## src/rtl/reflet_wakeup_timer.sv

```systemverilog
// Wakeup timer: 6-byte register window on the system bus, a 16-bit down counter
// clocked by an 8-bit prescaler, and a level interrupt that keeps working while
// the CPU clock domain is gated.
module reflet_wakeup_timer #(
  parameter int unsigned                base_addr_size = 16,
  parameter logic [base_addr_size-1:0]  base_addr      = 16'hFF20
) (
  input  logic                      clk,
  input  logic                      reset,
  input  logic                      enable,
  input  logic [base_addr_size-1:0] addr,
  input  logic                      write_en,
  input  logic [7:0]                data_in,
  output logic [7:0]                data_out,
  output logic                      wake_irq
);

  typedef enum logic {StIdle = 1'b0, StCounting = 1'b1} state_e;

  localparam logic [2:0] OffCtrl     = 3'd0;
  localparam logic [2:0] OffPrescale = 3'd1;
  localparam logic [2:0] OffReloadL  = 3'd2;
  localparam logic [2:0] OffReloadH  = 3'd3;
  localparam logic [2:0] OffCountL   = 3'd4;
  localparam logic [2:0] OffCountH   = 3'd5;

  state_e      state_q, state_d;
  logic        periodic_q, periodic_d;
  logic        irq_en_q, irq_en_d;
  logic        expired_q, expired_d;
  logic [7:0]  prescale_q, prescale_d;
  logic [15:0] reload_q, reload_d;
  logic [15:0] count_q, count_d;
  logic [7:0]  pre_cnt_q, pre_cnt_d;
  // Prescale limit in force for the current period; refreshed only at a wrap.
  logic [7:0]  pre_lim_q, pre_lim_d;
  logic [7:0]  shadow_q, shadow_d;

  logic [base_addr_size-1:0] offset;
  logic [2:0]                off;
  logic                      selected;
  logic                      bus_rd;
  logic                      bus_wr;
  logic                      tick;
  logic                      unused_ctrl_bits;

  // Address decode; offset is checked after subtraction so base_addr+6 cannot overflow.
  assign offset   = addr - base_addr;
  assign off      = offset[2:0];
  assign selected = enable && (addr >= base_addr) && (offset < base_addr_size'(6));
  assign bus_rd   = selected && !write_en;
  assign bus_wr   = selected && write_en;
  assign tick     = (state_q == StCounting) && (pre_cnt_q == pre_lim_q);

  assign unused_ctrl_bits = ^data_in[6:3];

  // Interrupt comes straight from registered flags only.
  assign wake_irq = expired_q & irq_en_q;

  // State register with asynchronous active-low clear.
  always_ff @(posedge clk or negedge reset) begin
    if (!reset) begin
      state_q    <= StIdle;
      periodic_q <= 1'b0;
      irq_en_q   <= 1'b0;
      expired_q  <= 1'b0;
      prescale_q <= 8'h00;
      reload_q   <= 16'h0000;
      count_q    <= 16'h0000;
      pre_cnt_q  <= 8'h00;
      pre_lim_q  <= 8'h00;
      shadow_q   <= 8'h00;
    end else begin
      state_q    <= state_d;
      periodic_q <= periodic_d;
      irq_en_q   <= irq_en_d;
      expired_q  <= expired_d;
      prescale_q <= prescale_d;
      reload_q   <= reload_d;
      count_q    <= count_d;
      pre_cnt_q  <= pre_cnt_d;
      pre_lim_q  <= pre_lim_d;
      shadow_q   <= shadow_d;
    end
  end

  // Next state: bus writes first, then timer events, which win on conflicts.
  always_comb begin
    state_d    = state_q;
    periodic_d = periodic_q;
    irq_en_d   = irq_en_q;
    expired_d  = expired_q;
    prescale_d = prescale_q;
    reload_d   = reload_q;
    count_d    = count_q;
    pre_cnt_d  = pre_cnt_q;
    pre_lim_d  = pre_lim_q;
    shadow_d   = shadow_q;

    if (bus_wr) begin
      case (off)
        OffCtrl: begin
          periodic_d = data_in[1];
          irq_en_d   = data_in[2];
          if (!data_in[7]) begin
            expired_d = 1'b0;
          end
          if (data_in[0]) begin
            state_d = StCounting;
            // Only an idle->run transition restarts the count.
            if (state_q == StIdle) begin
              count_d   = reload_q;
              pre_cnt_d = 8'h00;
              pre_lim_d = prescale_q;
            end
          end else begin
            state_d = StIdle;
          end
        end
        OffPrescale: prescale_d = data_in;
        OffReloadL:  reload_d[7:0]  = data_in;
        OffReloadH:  reload_d[15:8] = data_in;
        default: ;
      endcase
    end

    if (state_q == StCounting) begin
      if (tick) begin
        pre_cnt_d = 8'h00;
        pre_lim_d = prescale_q;
        if (count_q != 16'h0000) begin
          count_d = count_q - 16'h0001;
        end else begin
          // Expiry sets the flag even against a same-cycle clear.
          expired_d = 1'b1;
          if (periodic_q) begin
            count_d = reload_q;
          end else begin
            state_d = StIdle;
          end
        end
      end else begin
        pre_cnt_d = pre_cnt_q + 8'h01;
      end
    end

    // Reading the low byte snapshots the high byte for a coherent 16-bit read.
    if (bus_rd && (off == OffCountL)) begin
      shadow_d = count_q[15:8];
    end
  end

  // Read mux; zero unless a selected read.
  always_comb begin
    data_out = 8'h00;
    if (bus_rd) begin
      case (off)
        OffCtrl:     data_out = {expired_q, 4'b0000, irq_en_q, periodic_q, state_q == StCounting};
        OffPrescale: data_out = prescale_q;
        OffReloadL:  data_out = reload_q[7:0];
        OffReloadH:  data_out = reload_q[15:8];
        OffCountL:   data_out = count_q[7:0];
        OffCountH:   data_out = shadow_q;
        default:     data_out = 8'h00;
      endcase
    end
  end

endmodule

```

## config.mk

```make
export PLATFORM = asap7
export DESIGN_NAME = reflet_wakeup_timer
export DESIGN_NICKNAME = d
export VERILOG_FILES = /design/src/rtl/reflet_wakeup_timer.sv
export SDC_FILE = /design/constraint.sdc
export NUM_CORES = 1
export LEC_CHECK = 0
export BUFFER_PORTS_ARGS = -buffer_cell BUFx3_ASAP7_75t_R
export CAP_MARGIN = 20
export CORE_MARGIN = 2
export CORE_UTILIZATION = 65
export CORNER = WC
export CTS_BUF_LIST = BUFx4_ASAP7_75t_R BUFx8_ASAP7_75t_R
export DETAILED_ROUTE_END_ITERATION = 6
export GPL_TIMING_DRIVEN = 0
export PLACE_DENSITY = 0.95
export SYNTH_ARGS = -nofsm -noshare
export SYNTH_HDL_FRONTEND = slang
export SYNTH_SLANG_ARGS = --single-unit
```

## constraint.sdc

```tcl
# times in ps, capacitances in fF
create_clock -name clk -period 720 [get_ports clk]
set_input_delay 144 -clock clk [delete_from_list [all_inputs] [get_ports clk]]
set_output_delay 144 -clock clk [all_outputs]
set_load 5 [all_outputs]
```

**After elaboration in Yosys (flattened, before gate mapping)**

Cells that the tools add are included.

- Word-level logic and storage cells: 74
- Register bits: 68
- Output and inout bits: 9

- Order comparisons: 2
- Reductions and logical operators: 17
- Muxes and demuxes: 34
- Equality and inequality tests: 6
- Add/subtract/negate cells: 3
- Bitwise logic cells: 1

Operators by type and width:

| kind | count |
|---|---|
| $mux W16 | 8 |
| $mux W8 | 12 |
| $pmux W8 S6 | 1 |
| $ge A16 B16 Y1 const B | 1 |
| $lt A16 B3 Y1 const B | 1 |
| $reduce_bool A16 Y1 | 1 |
| $sub A16 B1 Y16 const B | 1 |
| $sub A16 B16 Y16 const B | 1 |
| $mux W1 | 13 |
| $add A8 B1 Y8 const B | 1 |
| $eq A8 B8 Y1 | 1 |
| $reduce_and A2 Y1 | 4 |
| $eq A3 B2 Y1 const B | 2 |
| $eq A3 B3 Y1 const B | 2 |
| $logic_and A1 B1 Y1 | 6 |
| $reduce_bool A2 Y1 | 3 |
| $eq A3 B1 Y1 const B | 1 |
| $logic_not A3 Y1 | 1 |
| $reduce_and A3 Y1 | 1 |
| $and A1 B1 Y1 | 1 |
| $logic_not A1 Y1 | 1 |

**Logic depth before layout (Yosys ltp)**

Gate-level depths: netlist (run 1).

- Depth after elaboration: 9
- Mapped depth: 9
- Gate-level depth less buffers: 6

**Worst setup path before layout (run 1)**

Ideal clock, no wire load.

- Path kind: in2out
- From: input addr[0]
- To: output data_out[2]
- Setup slack: 128.9 ps
- Arrival time: 447.1 ps
- Buffers on the path: 1
- Cell stages on the path: 7
- Path through: BUFx2 -> INVx1 -> OR3x1 -> OA22x2 -> OA21x2 -> OA211x2 -> NOR2x1

- Cells in the longest elaborated chain, start to end: 5
- Elaborated cells between the ends (all ways): 14
- Those cells by class: add/sub: 1; order compare: 2; eq/ne: 5; mux: 2; reduce/logical: 4

RTL lines:

| what | line | text |
|---|---|---|
| start, declared | 11 | `input logic [base_addr_size-1:0] addr,` |
| $sub A16 B16 Y16 / $ge A16 B16 Y1 (equally long branches) | 48, 50 |  |
| $lt A16 B3 Y1 / $logic_and A1 B1 Y1 (equally long branches) | 50 | `assign selected = enable && (addr >= base_addr) && (offset < base_addr_size'(6));` |
| $logic_and A1 B1 Y1 | 50 |  |
| $logic_and A1 B1 Y1 | 51 | `assign bus_rd = selected && !write_en;` |
| $mux W8 * | 156 | `if (bus_rd) begin` |
| end, declared | 14 | `output logic [7:0] data_out,` |

Mark *: on every way between the ends. The rest lies on a longest branch, timed or not.

**Final worst setup path (run 1)**

Ends and elaborated chain as after synthesis.

==> results of run 1 <==
==> through the flow <==
stage / util [%] / instances / setup WS, ps / area, um2
3_5_place_dp: 76.1 / 633 / 61.6 / 73.9
4_1_cts: 77.7 / 649 / 59.9 / 75.4
2_1_floorplan: - / 526 / 129 / 68.8
3_3_place_gp: 76.1 / 633 / 63.7 / 73.9
6_report: 78.3 / 651 / 50.8 / 76.0
5_1_grt: 78.3 / 651 / 47.0 / 76.0
==> cell usage in the layout, fill, tap and decap left out, types with 3 or more instances in the layout <==
| cell | instances |
|---|---|
| BUFx3 | 46 |
| OR4x2 | 3 |
| NOR2x1 | 11 |
| AND5x1 | 5 |
| BUFx2 | 12 |
| OA222x2 | 4 |
| AO21x1 | 30 |
| OR4x1 | 5 |
| INVx1 | 31 |
| OA211x2 | 11 |
| AOI21x1 | 25 |
| OA21x2 | 48 |
| OA22x2 | 10 |
| XNOR2x2 | 7 |
| BUFx4 | 10 |
| NAND3x1 | 3 |
| AO31x2 | 3 |
| OAI22x1 | 4 |
| AOI22x1 | 4 |
| TIEHIx1 | 68 |
| AND4x1 | 10 |
| AO32x1 | 6 |
| AND3x1 | 18 |
| DFFASRHQNx1 | 68 |
| NAND2x1 | 43 |
| AND2x2 | 24 |
| BUFx6f | 4 |
| OAI21x1 | 5 |
| OR2x2 | 7 |
| XOR2x2 | 9 |
| OR3x1 | 19 |
==> routing by layer <==
metal	part of all wire [%]	GRT usage, %
M2	31	20.5
M3	50	18.7
M4	16	3.85
M5	2.6	2.25
M6	0.065	0
M7	0	0
==> report_power, final <==
| group | total, mW | internal (mW) | switching, mW |
|---|---|---|---|
| Clock | 0.0560 | 0.0225 | 0.0335 |
| Sequential | 0.0699 | 0.0696 | 0.0000867 |
| Combinational | 0.0161 | 0.00636 | 0.00902 |
| Total | 0.142 | 0.0984 | 0.0426 |
==> registers in the layout, summed over array words and instances, names as in the netlist <==
register / count
state_q: 1
irq_en_q: 1
count_q: 16
expired_q: 1
shadow_q: 8
reload_q: 16
prescale_q: 8
pre_lim_q: 8
pre_cnt_q: 8
periodic_q: 1
==> cell usage after synthesis, types with 3 or more instances <==
cell type	n	share of area, %
AND2x2	24	3.2
AND3x1	18	2.4
AND4x1	10	1.6
OA22x2	10	2.2
AO32x1	6	1.1
NAND3x1	3	0.73
BUFx3	11	1.5
OA211x2	11	1.9
BUFx2	12	1.3
OR4x1	5	0.78
NOR2x1	11	1.5
DFFASRHQNx1	68	39
AOI22x1	4	0.89
OR3x1	19	2.5
OAI22x1	4	0.89
BUFx6f	4	0.89
INVx1	31	2.1
OA21x2	48	7.4
NAND2x1	43	5.7
AOI21x1	25	4.4
AO21x1	30	4.0
OR4x2	3	0.53
AND5x1	5	0.89
AO31x2	3	1.1
OR2x2	7	0.93
XOR2x2	9	2.2
XNOR2x2	7	1.7
OAI21x1	5	0.89
OA222x2	4	1.1
==> worst max-delay path by stage <==
| stage | from | to | slack [ps] | cells after the start |
|---|---|---|---|---|
| after floorplan | addr[0] | data_out[2] | 129 | 7 |
| after global placement | addr[0] | data_out[2] | 64 | 9 |
| after detailed placement | addr[0] | data_out[2] | 62 | 9 |
| after CTS | addr[0] | data_out[2] | 60 | 9 |
| after global routing | addr[0] | data_out[2] | 47 | 9 |
| final | addr[0] | data_out[2] | 51 | 9 |
==> area by class of cell <==
type                    count  area, um2  share of cell area (%)
inverters                  31       1.36                    1.78
plain buffers              29       2.65                    3.49
multi-input cells         330       36.0                    47.4
clock buffers              10       1.02                    1.34
clock inverters             6      0.481                   0.633
flip-flops and latches     68       25.8                    33.9
well taps                  72       2.10                    2.76
repair buffers             37       3.65                    4.80
tie cells                  68       2.97                    3.91
==> kinds of logic after synthesis <==
logic type             Yosys count  synth area share (%)
AND/OR/NAND/NOR                156                  22.9
buffers and inverters           60                  6.09
flip-flops                      68                  39.2
AO/OA/AOI/OAI                  156                  27.4
XOR/XNOR                        18                  4.43
other                            1                0.0664
==> results.md, run 1 <==
- Outcome: finished clean
- Detail Route M3 WL: 768 um
- # diodes: 0
- Final worst path period share: 92.9%
- M2 wire length: 482 um
- Asr flop ratio synth: 100%
- Final #Nets: 602
- M4 Wirelength: 248 um
- H-Tree Level Count: 3
- Worst path required time: 576 ps
- Static Leak: 927 nW
- Delay-heaviest family, CP: buffers and inverters
- Post-CTS Resized: 0
- DRC viols: 0
- DRT Pass-1 Iters: 4
- Reg2reg setup slack: 185 ps
- Final Power: 142 uW
- Io pins: 37
- Final hold vios: 0
- Port Buf Inserts: 35
- Worst-path clk slew: 36 ps
- RSZ-0062 raised after global routing: no
- Crit path arrival time: 525 ps
- First-pass GRT wire length: 2340 um
- CP max-delay cell: OR3x1
- Detailed Route Iter0 Violations: 227
- Fillers: 426
- Clock Sinks: 68
- Netlist cell types: 42
- DP HPWL: 1190 um
- Synthesis-to-finish area growth: 15.5%
- Worst path cell trace: BUFx3 -> BUFx2 -> INVx1 -> OR3x1 -> OA22x2 -> OA21x2 -> OA211x2 -> NOR2x1 -> BUFx3
- F_max: 1490 MHz
- Slew margin rel.: 58.4%
- R2R depth: 8
- Number of max-cap violations: 0
- Startpoint Class: input pin
- Final Hold Slack: 53.0 ps
- Worst reg2reg path endpoint: pre_lim_q[2]
- Core area: 97.1 um2
- Clock Tree Buf Depth: 2
- CTS tree: done
- Synth warn: 1
- Largest net degree at the start of global routing: 69
- WL/cell: 2.37 um
- Max VDD drop: 894 uV
- Clock latency on the worst-skew pair: 94 ps
- Die area: 198 um2
- Seq/Total Area, Yosys: 39.2%
- Worst setup path class: in2out
- Vias in the first global route: 4,430
- Synth Area per Inst: 0.143 um2
- Post-Syn Instances: 459
- Via density: 7.85
- Crit path buf inv count: 4
- Final setup TNS: 0 ps
- Most frequent CP cell: BUFx3
- Antenna Nets Post-Route: 0
- Root Driver: BUFx4
- #FFs+latches synth: 68
- Final setup fails: 0
- Worst-margin pin slew: 133 ps
- CP max stage delay: 70 ps
- Remaining Overflow, GRT: 0
- Clock skew: 6.91 ps
- Hold WC Path Type: in2async
- RePlAce Congestion: 0.632
- Slew Limit Fails: 0
- Cell row count: 36
- # Post-CTS Setup Buffers: 0
- Period minus WS final: 669 ps
- Hold_buf cts: 0
- Worst setup EP type: primary output
- CTS buffer count: 9
- Initial Util: 67.8%
- Critical-path maximum fanout: 10
- FF-to-FF Start: pre_cnt_q[3]
- Vias: 5,109
- Power Dens Cells: 1870 nW/um2
- GRT Total Usage: 9.27%
- Share of cells above drive strength 1: 37.1%
- Syn Std Cell Area: 65.8 um2
- Total routed wirelength: 1540 um
- Die Ht: 14.1 um
- Top_reg_cell synth: DFFASRHQNx1
- Die width: 14.1 um
No activity file was read; power rests on OpenSTA's default activity.
==> inputs of run 2 (changes only) <==
--- a/config.mk
+++ b/config.mk
@@ -7,8 +7,10 @@
 export LEC_CHECK = 0
 export BUFFER_PORTS_ARGS = -buffer_cell BUFx3_ASAP7_75t_R
 export CAP_MARGIN = 20
+export CELL_PAD_IN_SITES_DETAIL_PLACEMENT = 1
+export CELL_PAD_IN_SITES_GLOBAL_PLACEMENT = 2
 export CORE_MARGIN = 2
-export CORE_UTILIZATION = 65
+export CORE_UTILIZATION = 46
 export CORNER = WC
 export CTS_BUF_LIST = BUFx4_ASAP7_75t_R BUFx8_ASAP7_75t_R
 export DETAILED_ROUTE_END_ITERATION = 6
==> run 2 against run 1 <==
Sequential share of layout area decreased by 0.15 points. Register-to-register slack about the same. Critical path type unchanged. Sequential power about the same. Largest power group unchanged. First-iteration DRC count decreased by 37%. Hold slack got worse by 4.1 ps. Via count decreased by 2.2%. Combinational power about the same. Total power decreased by 0.54%. Wire length increased by 11%. Die area increased by 29%. Largest cell class unchanged. Utilization decreased by 23 points.
==> results.md, run 2 (same netlist as run 1, synthesis figures left out) <==
- Outcome: finished clean
- Die area: 255 um2 (+29%)
- Power Dens Cells: 1850 nW/um2 (-0.97%)
- RePlAce Congestion: 0.573 (-9.3%)
- Final core utilization: 55.3% (-23 points)
- Seq pwr share: 49.5% (+0.3 points)
- GRT Total Usage: 8.00% (-1.3 points)
- # Post-CTS Setup Buffers: 0 (unchanged)
- Slew margin rel.: 58.7% (+0.26 points)
- Die Ht: 16.0 um (+14%)
- Vias: 4,995 (-2.2%)
- Die width: 16.0 um (+14%)
- Io pins: 37 (unchanged)
- Hold_buf cts: 0 (unchanged)
- Clock power share: 39.0% (-0.5 points)
- DP HPWL: 1330 um (+12%)
- CTS tree: done
- Hold WC Path Type: in2async
- Startpoint Class: input pin
- Final hold vios: 0 (unchanged)
- Clock latency on the worst-skew pair: 94 ps (about the same)
- Remaining Overflow, GRT: 0 (unchanged)
- CTS buffer count: 9 (unchanged)
- Critical-path maximum fanout: 10 (unchanged)
- CP endpoint: data_out[2]
- Gate power share: 11.5% (+0.2 points)
- Dpl cell area: 74.3 um2 (+0.55%)
- Worst setup path class: in2out
- Final Power: 141 uW (-0.54%)
- WL/cell: 2.58 um (+9.2%)
- Static Leak: 926 nW (-0.13%)
- Sw frac: 29.2% (-0.82 points)
- Post-route cell area: 76.3 um2 (+0.44%)
- Worst setup EP type: primary output
- First-pass GRT wire length: 2610 um (+12%)
- Port Buf Inserts: 35 (unchanged)
- H-Tree Level Count: 3 (unchanged)
- Synthesis-to-finish area growth: 16.0%
- M2 wire length: 669 um (+39%)
- P_int: 99.1 uW (+0.64%)
- Worst-path clk slew: 36 ps (about the same)
- Inst Count DP: 647 (+2.2%)
- Fin worst setup slack: 55.4 ps (+4.54 ps)
- Period minus WS final: 665 ps (-4.54 ps)
- DRC viols: 0 (unchanged)
- Final setup fails: 0 (unchanged)
- Final Hold Slack: 48.9 ps (-4.11 ps)
- Post-CTS Resized: 0 (unchanged)
- Root Driver: BUFx4
- Antenna Nets Post-Route: 0 (unchanged)
- Top flop regs: count_q: 16 flops, reload_q: 16 flops
- Net switching power: 41.2 uW (-3.3%)
- Vias in the first global route: 4,667 (+5.3%)
- Via density: 7.52 (-4.1%)
- Critical Path Source: addr[0]
- Max VDD drop: 968 uV (+8.3%)
- M4 Wirelength: 155 um (-38%)
- RSZ-0062 raised after global routing: no
- Clock Tree Buf Depth: 2 (unchanged)
- Core area: 138 um2 (+42%)
- Commonest cells after routing, fill and taps aside: DFFASRHQNx1 (68), TIEHIx1 (68), OA21x2 (48)
- Detail Route M3 WL: 852 um (+11%)
- Final worst path period share: 92.3% (-0.63 points)
- # diodes: 0 (unchanged)
- Final #Nets: 602 (unchanged)
- Cell row count: 43 (+19%)
- F_max: 1500 MHz (+0.68%)
- DRT Pass-1 Iters: 4 (unchanged)
- R2R depth: 8 (unchanged)
- Detailed Route Iter0 Violations: 143 (-37%)
- Reg2reg setup slack: 185 ps (about the same)
- Total routed wirelength: 1720 um (+11%)
- Non-Filler Instances: 664 (+2.0%)
- Initial Util: 47.7% (-20 points)
- Clock Sinks: 68 (unchanged)
- Clock skew: 6.98 ps (+0.0732 ps)
- Worst slack, placed: 56.6 ps (-4.98 ps)
- Slew Limit Fails: 0 (unchanged)
- Largest net degree at the start of global routing: 69 (unchanged)
- Worst-margin pin slew: 132 ps (-0.826 ps)
- Worst path required time: 576 ps (about the same)
- FF-to-FF Start: pre_cnt_q[3]
- Worst reg2reg path endpoint: pre_lim_q[5]
- Crit path arrival time: 521 ps (-5 ps)
- Number of max-cap violations: 0 (unchanged)
- Share of cells above drive strength 1: 37.0% (-0.11 points)
- Final setup TNS: 0 ps (unchanged)
## run 2: cell count changes in the layout (fill, tap and decap cells not counted), sizes merged
cell  delta
INV      -1
## run 2: per-layer routing
| metal | GRT usage (%) | vias to the layer above | part of all wire [%] |
|---|---|---|---|
| M3 | 16.1 | 308 | 50 |
| M1 | - | 1797 | - |
| M5 | 2.10 | 0 | 2.2 |
| M2 | 18.2 | 2853 | 39 |
| M4 | 2.46 | 37 | 9.0 |
| M6 | 0 | 0 | 0 |
| M7 | 0 | - | 0 |
## run 2: power groups by stage
stage	sequential, mW	combinational, mW	clock [mW]
3_5_place_dp	0.0721	0.0152	0
3_3_place_gp	0.0721	0.0150	0
5_1_grt	0.0698	0.0170	0.0587
2_1_floorplan	0.0720	0.00903	0
4_1_cts	0.0701	0.0152	0.0553
6_report	0.0699	0.0162	0.0551
## run 2: worst min path at each step
| stage | start | endpoint | slack [ps] | cells past startpoint |
|---|---|---|---|---|
| 2_1_floorplan | prescale_q[7] | pre_lim_q[7] | 88 | 1 |
| 3_3_place_gp | count_q[10] | shadow_q[2] | 97 | 1 |
| 3_5_place_dp | prescale_q[2] | pre_lim_q[2] | 98 | 1 |
| 4_1_cts | data_in[4] | prescale_q[4] | 82 | 2 |
| 5_1_grt | reset | count_q[8] | 45 | 1 |
| 6_report | reset | count_q[8] | 49 | 1 |
## run 2: layout make-up
type	instances	area [um2]
fill	938	61.6
multi-input combinational	330	36.0
sequential	68	25.8
timing repair buffer	37	3.65
tie	68	2.97
buffer	29	2.65
tap	86	2.51
inverter	31	1.36
clock buffer	10	1.09
clock inverter	5	0.335
## run 2: critical path, stage by stage
cell and delay, ps:
BUFx3 21, BUFx2 48, INVx1 44, OR3x1 68
OA22x2 47, OA21x2 26, OA211x2 58, NOR2x1 20
BUFx3 41
==> inputs of run 3 (changes only) <==
--- a/config.mk
+++ b/config.mk
@@ -16,6 +16,7 @@
 export DETAILED_ROUTE_END_ITERATION = 6
 export GPL_TIMING_DRIVEN = 0
 export PLACE_DENSITY = 0.95
+export SLEW_MARGIN = 20
 export SYNTH_ARGS = -nofsm -noshare
 export SYNTH_HDL_FRONTEND = slang
 export SYNTH_SLANG_ARGS = --single-unit
==> constraint.sdc (replaced) <==
# times in ps, capacitances in fF
create_clock -name clk -period 720 [get_ports clk]
set_input_delay 144 -clock clk [delete_from_list [all_inputs] [get_ports clk]]
set_output_delay 144 -clock clk [all_outputs]
set_load 10 [all_outputs]
==> run 3 against run 2 <==
Wire length shrank 0.17%. First-iteration DRC count increased by 14%. Clock skew grew 0.11 ps. Utilization about the same. Total power rose by 0.14%. Clock power barely moved. Final cell count is the same. Critical path depth did not move. Count of clock-buffer cells in the layout did not move.
==> results.md, run 3 (same netlist as run 1, synthesis figures left out) <==
- Worst path required time: 576 ps (about the same)
- Detailed Route Iter0 Violations: 163 (+14%)
- Final setup TNS: 0 ps (unchanged)
- Clock latency on the worst-skew pair: 94 ps (about the same)
- Die Ht: 16.0 um (unchanged)
- Final hold vios: 0 (unchanged)
- Port Buf Inserts: 35 (unchanged)
- DRT Pass-1 Iters: 4 (unchanged)
- Critical-path maximum fanout: 10 (unchanged)
- Outcome: finished clean
- Clock power share: 39.1% (about the same)
- Worst-path clk slew: 36 ps (about the same)
- Detail Route M3 WL: 852 um (unchanged)
- Vias: 5,028 (+0.66%)
- Worst reg2reg path endpoint: pre_lim_q[6]
- Die width: 16.0 um (unchanged)
- DRC viols: 0 (unchanged)
- Post-route cell area: 76.4 um2 (about the same)
- Root Driver: BUFx4
- Final setup fails: 0 (unchanged)
- FF-to-FF Start: pre_cnt_q[3]
- CP max-delay cell: OR3x1
- Max VDD drop: 972 uV (+0.41%)
- M4 Wirelength: 159 um (+2.6%)
- First-pass GRT wire length: 2610 um (unchanged)
- Post-CTS Resized: 0 (unchanged)
- Core area: 138 um2 (unchanged)
- Cell row count: 43 (unchanged)
- Clock Sinks: 68 (unchanged)
- Antenna Nets Post-Route: 0 (unchanged)
- Worst-margin pin slew: 134 ps (+1.46 ps)
- M2 wire length: 663 um (-0.90%)
- WL/cell: 2.58 um (-0.17%)
- Reg2reg setup slack: 185 ps (about the same)
- Dpl cell area: 74.3 um2 (about the same)
- Via density: 7.57 (+0.66%)
- Period minus WS final: 678 ps (+13.4 ps)
- # Post-CTS Setup Buffers: 0 (unchanged)
- Worst path cell trace: BUFx3 -> BUFx2 -> INVx1 -> OR3x1 -> OA22x2 -> OA21x2 -> OA211x2 -> NOR2x1 -> BUFx3
- Worst setup EP type: primary output
- H-Tree Level Count: 3 (unchanged)
- Most frequent CP cell: BUFx3
- Hold_buf cts: 0 (unchanged)
- P_int: 99.1 uW (about the same)
- RePlAce Congestion: 0.573 (unchanged)
- Largest net degree at the start of global routing: 69 (unchanged)
- F_max: 1470 MHz (-2.0%)
- RSZ-0062 raised after global routing: no
- Clock skew: 7.09 ps (+0.111 ps)
- Fillers: 937 (-0.11%)
- Final Hold Slack: 53.0 ps (+4.14 ps)
- Max layer used: M5
- Clock Tree Buf Depth: 2 (unchanged)
- Total routed wirelength: 1710 um (-0.17%)
- Synthesis-to-finish area growth: 16.0% (about the same)
- Static Leak: 926 nW (about the same)
- Gate power share: 11.5% (about the same)
- Final #Nets: 602 (unchanged)
- Commonest cells after routing, fill and taps aside: DFFASRHQNx1 (68), TIEHIx1 (68), OA21x2 (48)
- Final core utilization: 55.4% (about the same)
- Top flop regs: count_q: 16 flops, reload_q: 16 flops
- Sw frac: 29.3% (+0.090 points)
- Power Dens Cells: 1850 nW/um2 (+0.12%)
- Share of cells above drive strength 1: 37.0% (unchanged)
- GRT Total Usage: 8.00% (unchanged)
- Non-Filler Instances: 664 (unchanged)
- Final worst path period share: 94.2% (+1.9 points)
- Crit path buf inv count: 4 (unchanged)
- Seq pwr share: 49.5% (about the same)
- Die area: 255 um2 (unchanged)
- CTS tree: done
- Crit path arrival time: 534 ps (+13 ps)
- CTS buffer count: 9 (unchanged)
- Slew margin rel.: 58.2% (-0.45 points)
- Inst Count DP: 647 (unchanged)
- Startpoint Class: input pin
- Net switching power: 41.4 uW (+0.44%)
- Vias in the first global route: 4,667 (unchanged)
- Io pins: 37 (unchanged)
- Slew Limit Fails: 0 (unchanged)
- # diodes: 0 (unchanged)
- Initial Util: 47.7% (unchanged)
- Remaining Overflow, GRT: 0 (unchanged)
- Hold WC Path Type: in2async
- CP max stage delay: 69 ps (about the same)
- Number of max-cap violations: 0 (unchanged)
- R2R depth: 8 (unchanged)
- Delay-heaviest family, CP: buffers and inverters
- Worst setup path class: in2out
- DP HPWL: 1330 um (about the same)
-- run 3: per-layer routing --
layer  vias to the layer above  GRT usage [%]
M4                          39           2.46
M1                        1797              -
M6                           0              0
M7                           -              0
M3                         328           16.1
M2                        2864           18.2
M5                           0           2.10
-- run 3: through the flow --
step	setup WS [ps]	power, mW
after floorplan	97.2	0.0810
after global placement	45.5	0.0872
after detailed placement	45.3	0.0873
after CTS	44.0	0.141
after global routing	28.8	0.146
final	42.0	0.141
-- run 3: final cells by class --
class | count | area, um2 | area share (%)
inverter | 31 | 1.36 | 1.78
tap | 86 | 2.51 | 3.28
multi-input combinational | 330 | 36.0 | 47.1
clock inverter | 5 | 0.335 | 0.439
timing repair buffer | 37 | 3.66 | 4.79
clock buffer | 10 | 1.09 | 1.43
tie | 68 | 2.97 | 3.90
buffer | 29 | 2.65 | 3.48
sequential | 68 | 25.8 | 33.8
-- run 3: worst max-delay path by stage --
stage          startpoint           to  cells after the start
4_1_cts           addr[0]  data_out[2]                      9
3_3_place_gp      addr[0]  data_out[2]                      9
3_5_place_dp      addr[0]  data_out[2]                      9
6_report          addr[0]  data_out[2]                      9
5_1_grt           addr[0]  data_out[2]                      9
2_1_floorplan     addr[0]  data_out[2]                      7
-- run 3: power by group through the flow --
stage	Clock, mW	Combinational (mW)	Sequential, mW
2_1_floorplan	0	0.00903	0.0720
3_5_place_dp	0	0.0152	0.0721
4_1_cts	0.0553	0.0152	0.0700
6_report	0.0553	0.0162	0.0699
5_1_grt	0.0587	0.0170	0.0698
3_3_place_gp	0	0.0150	0.0721
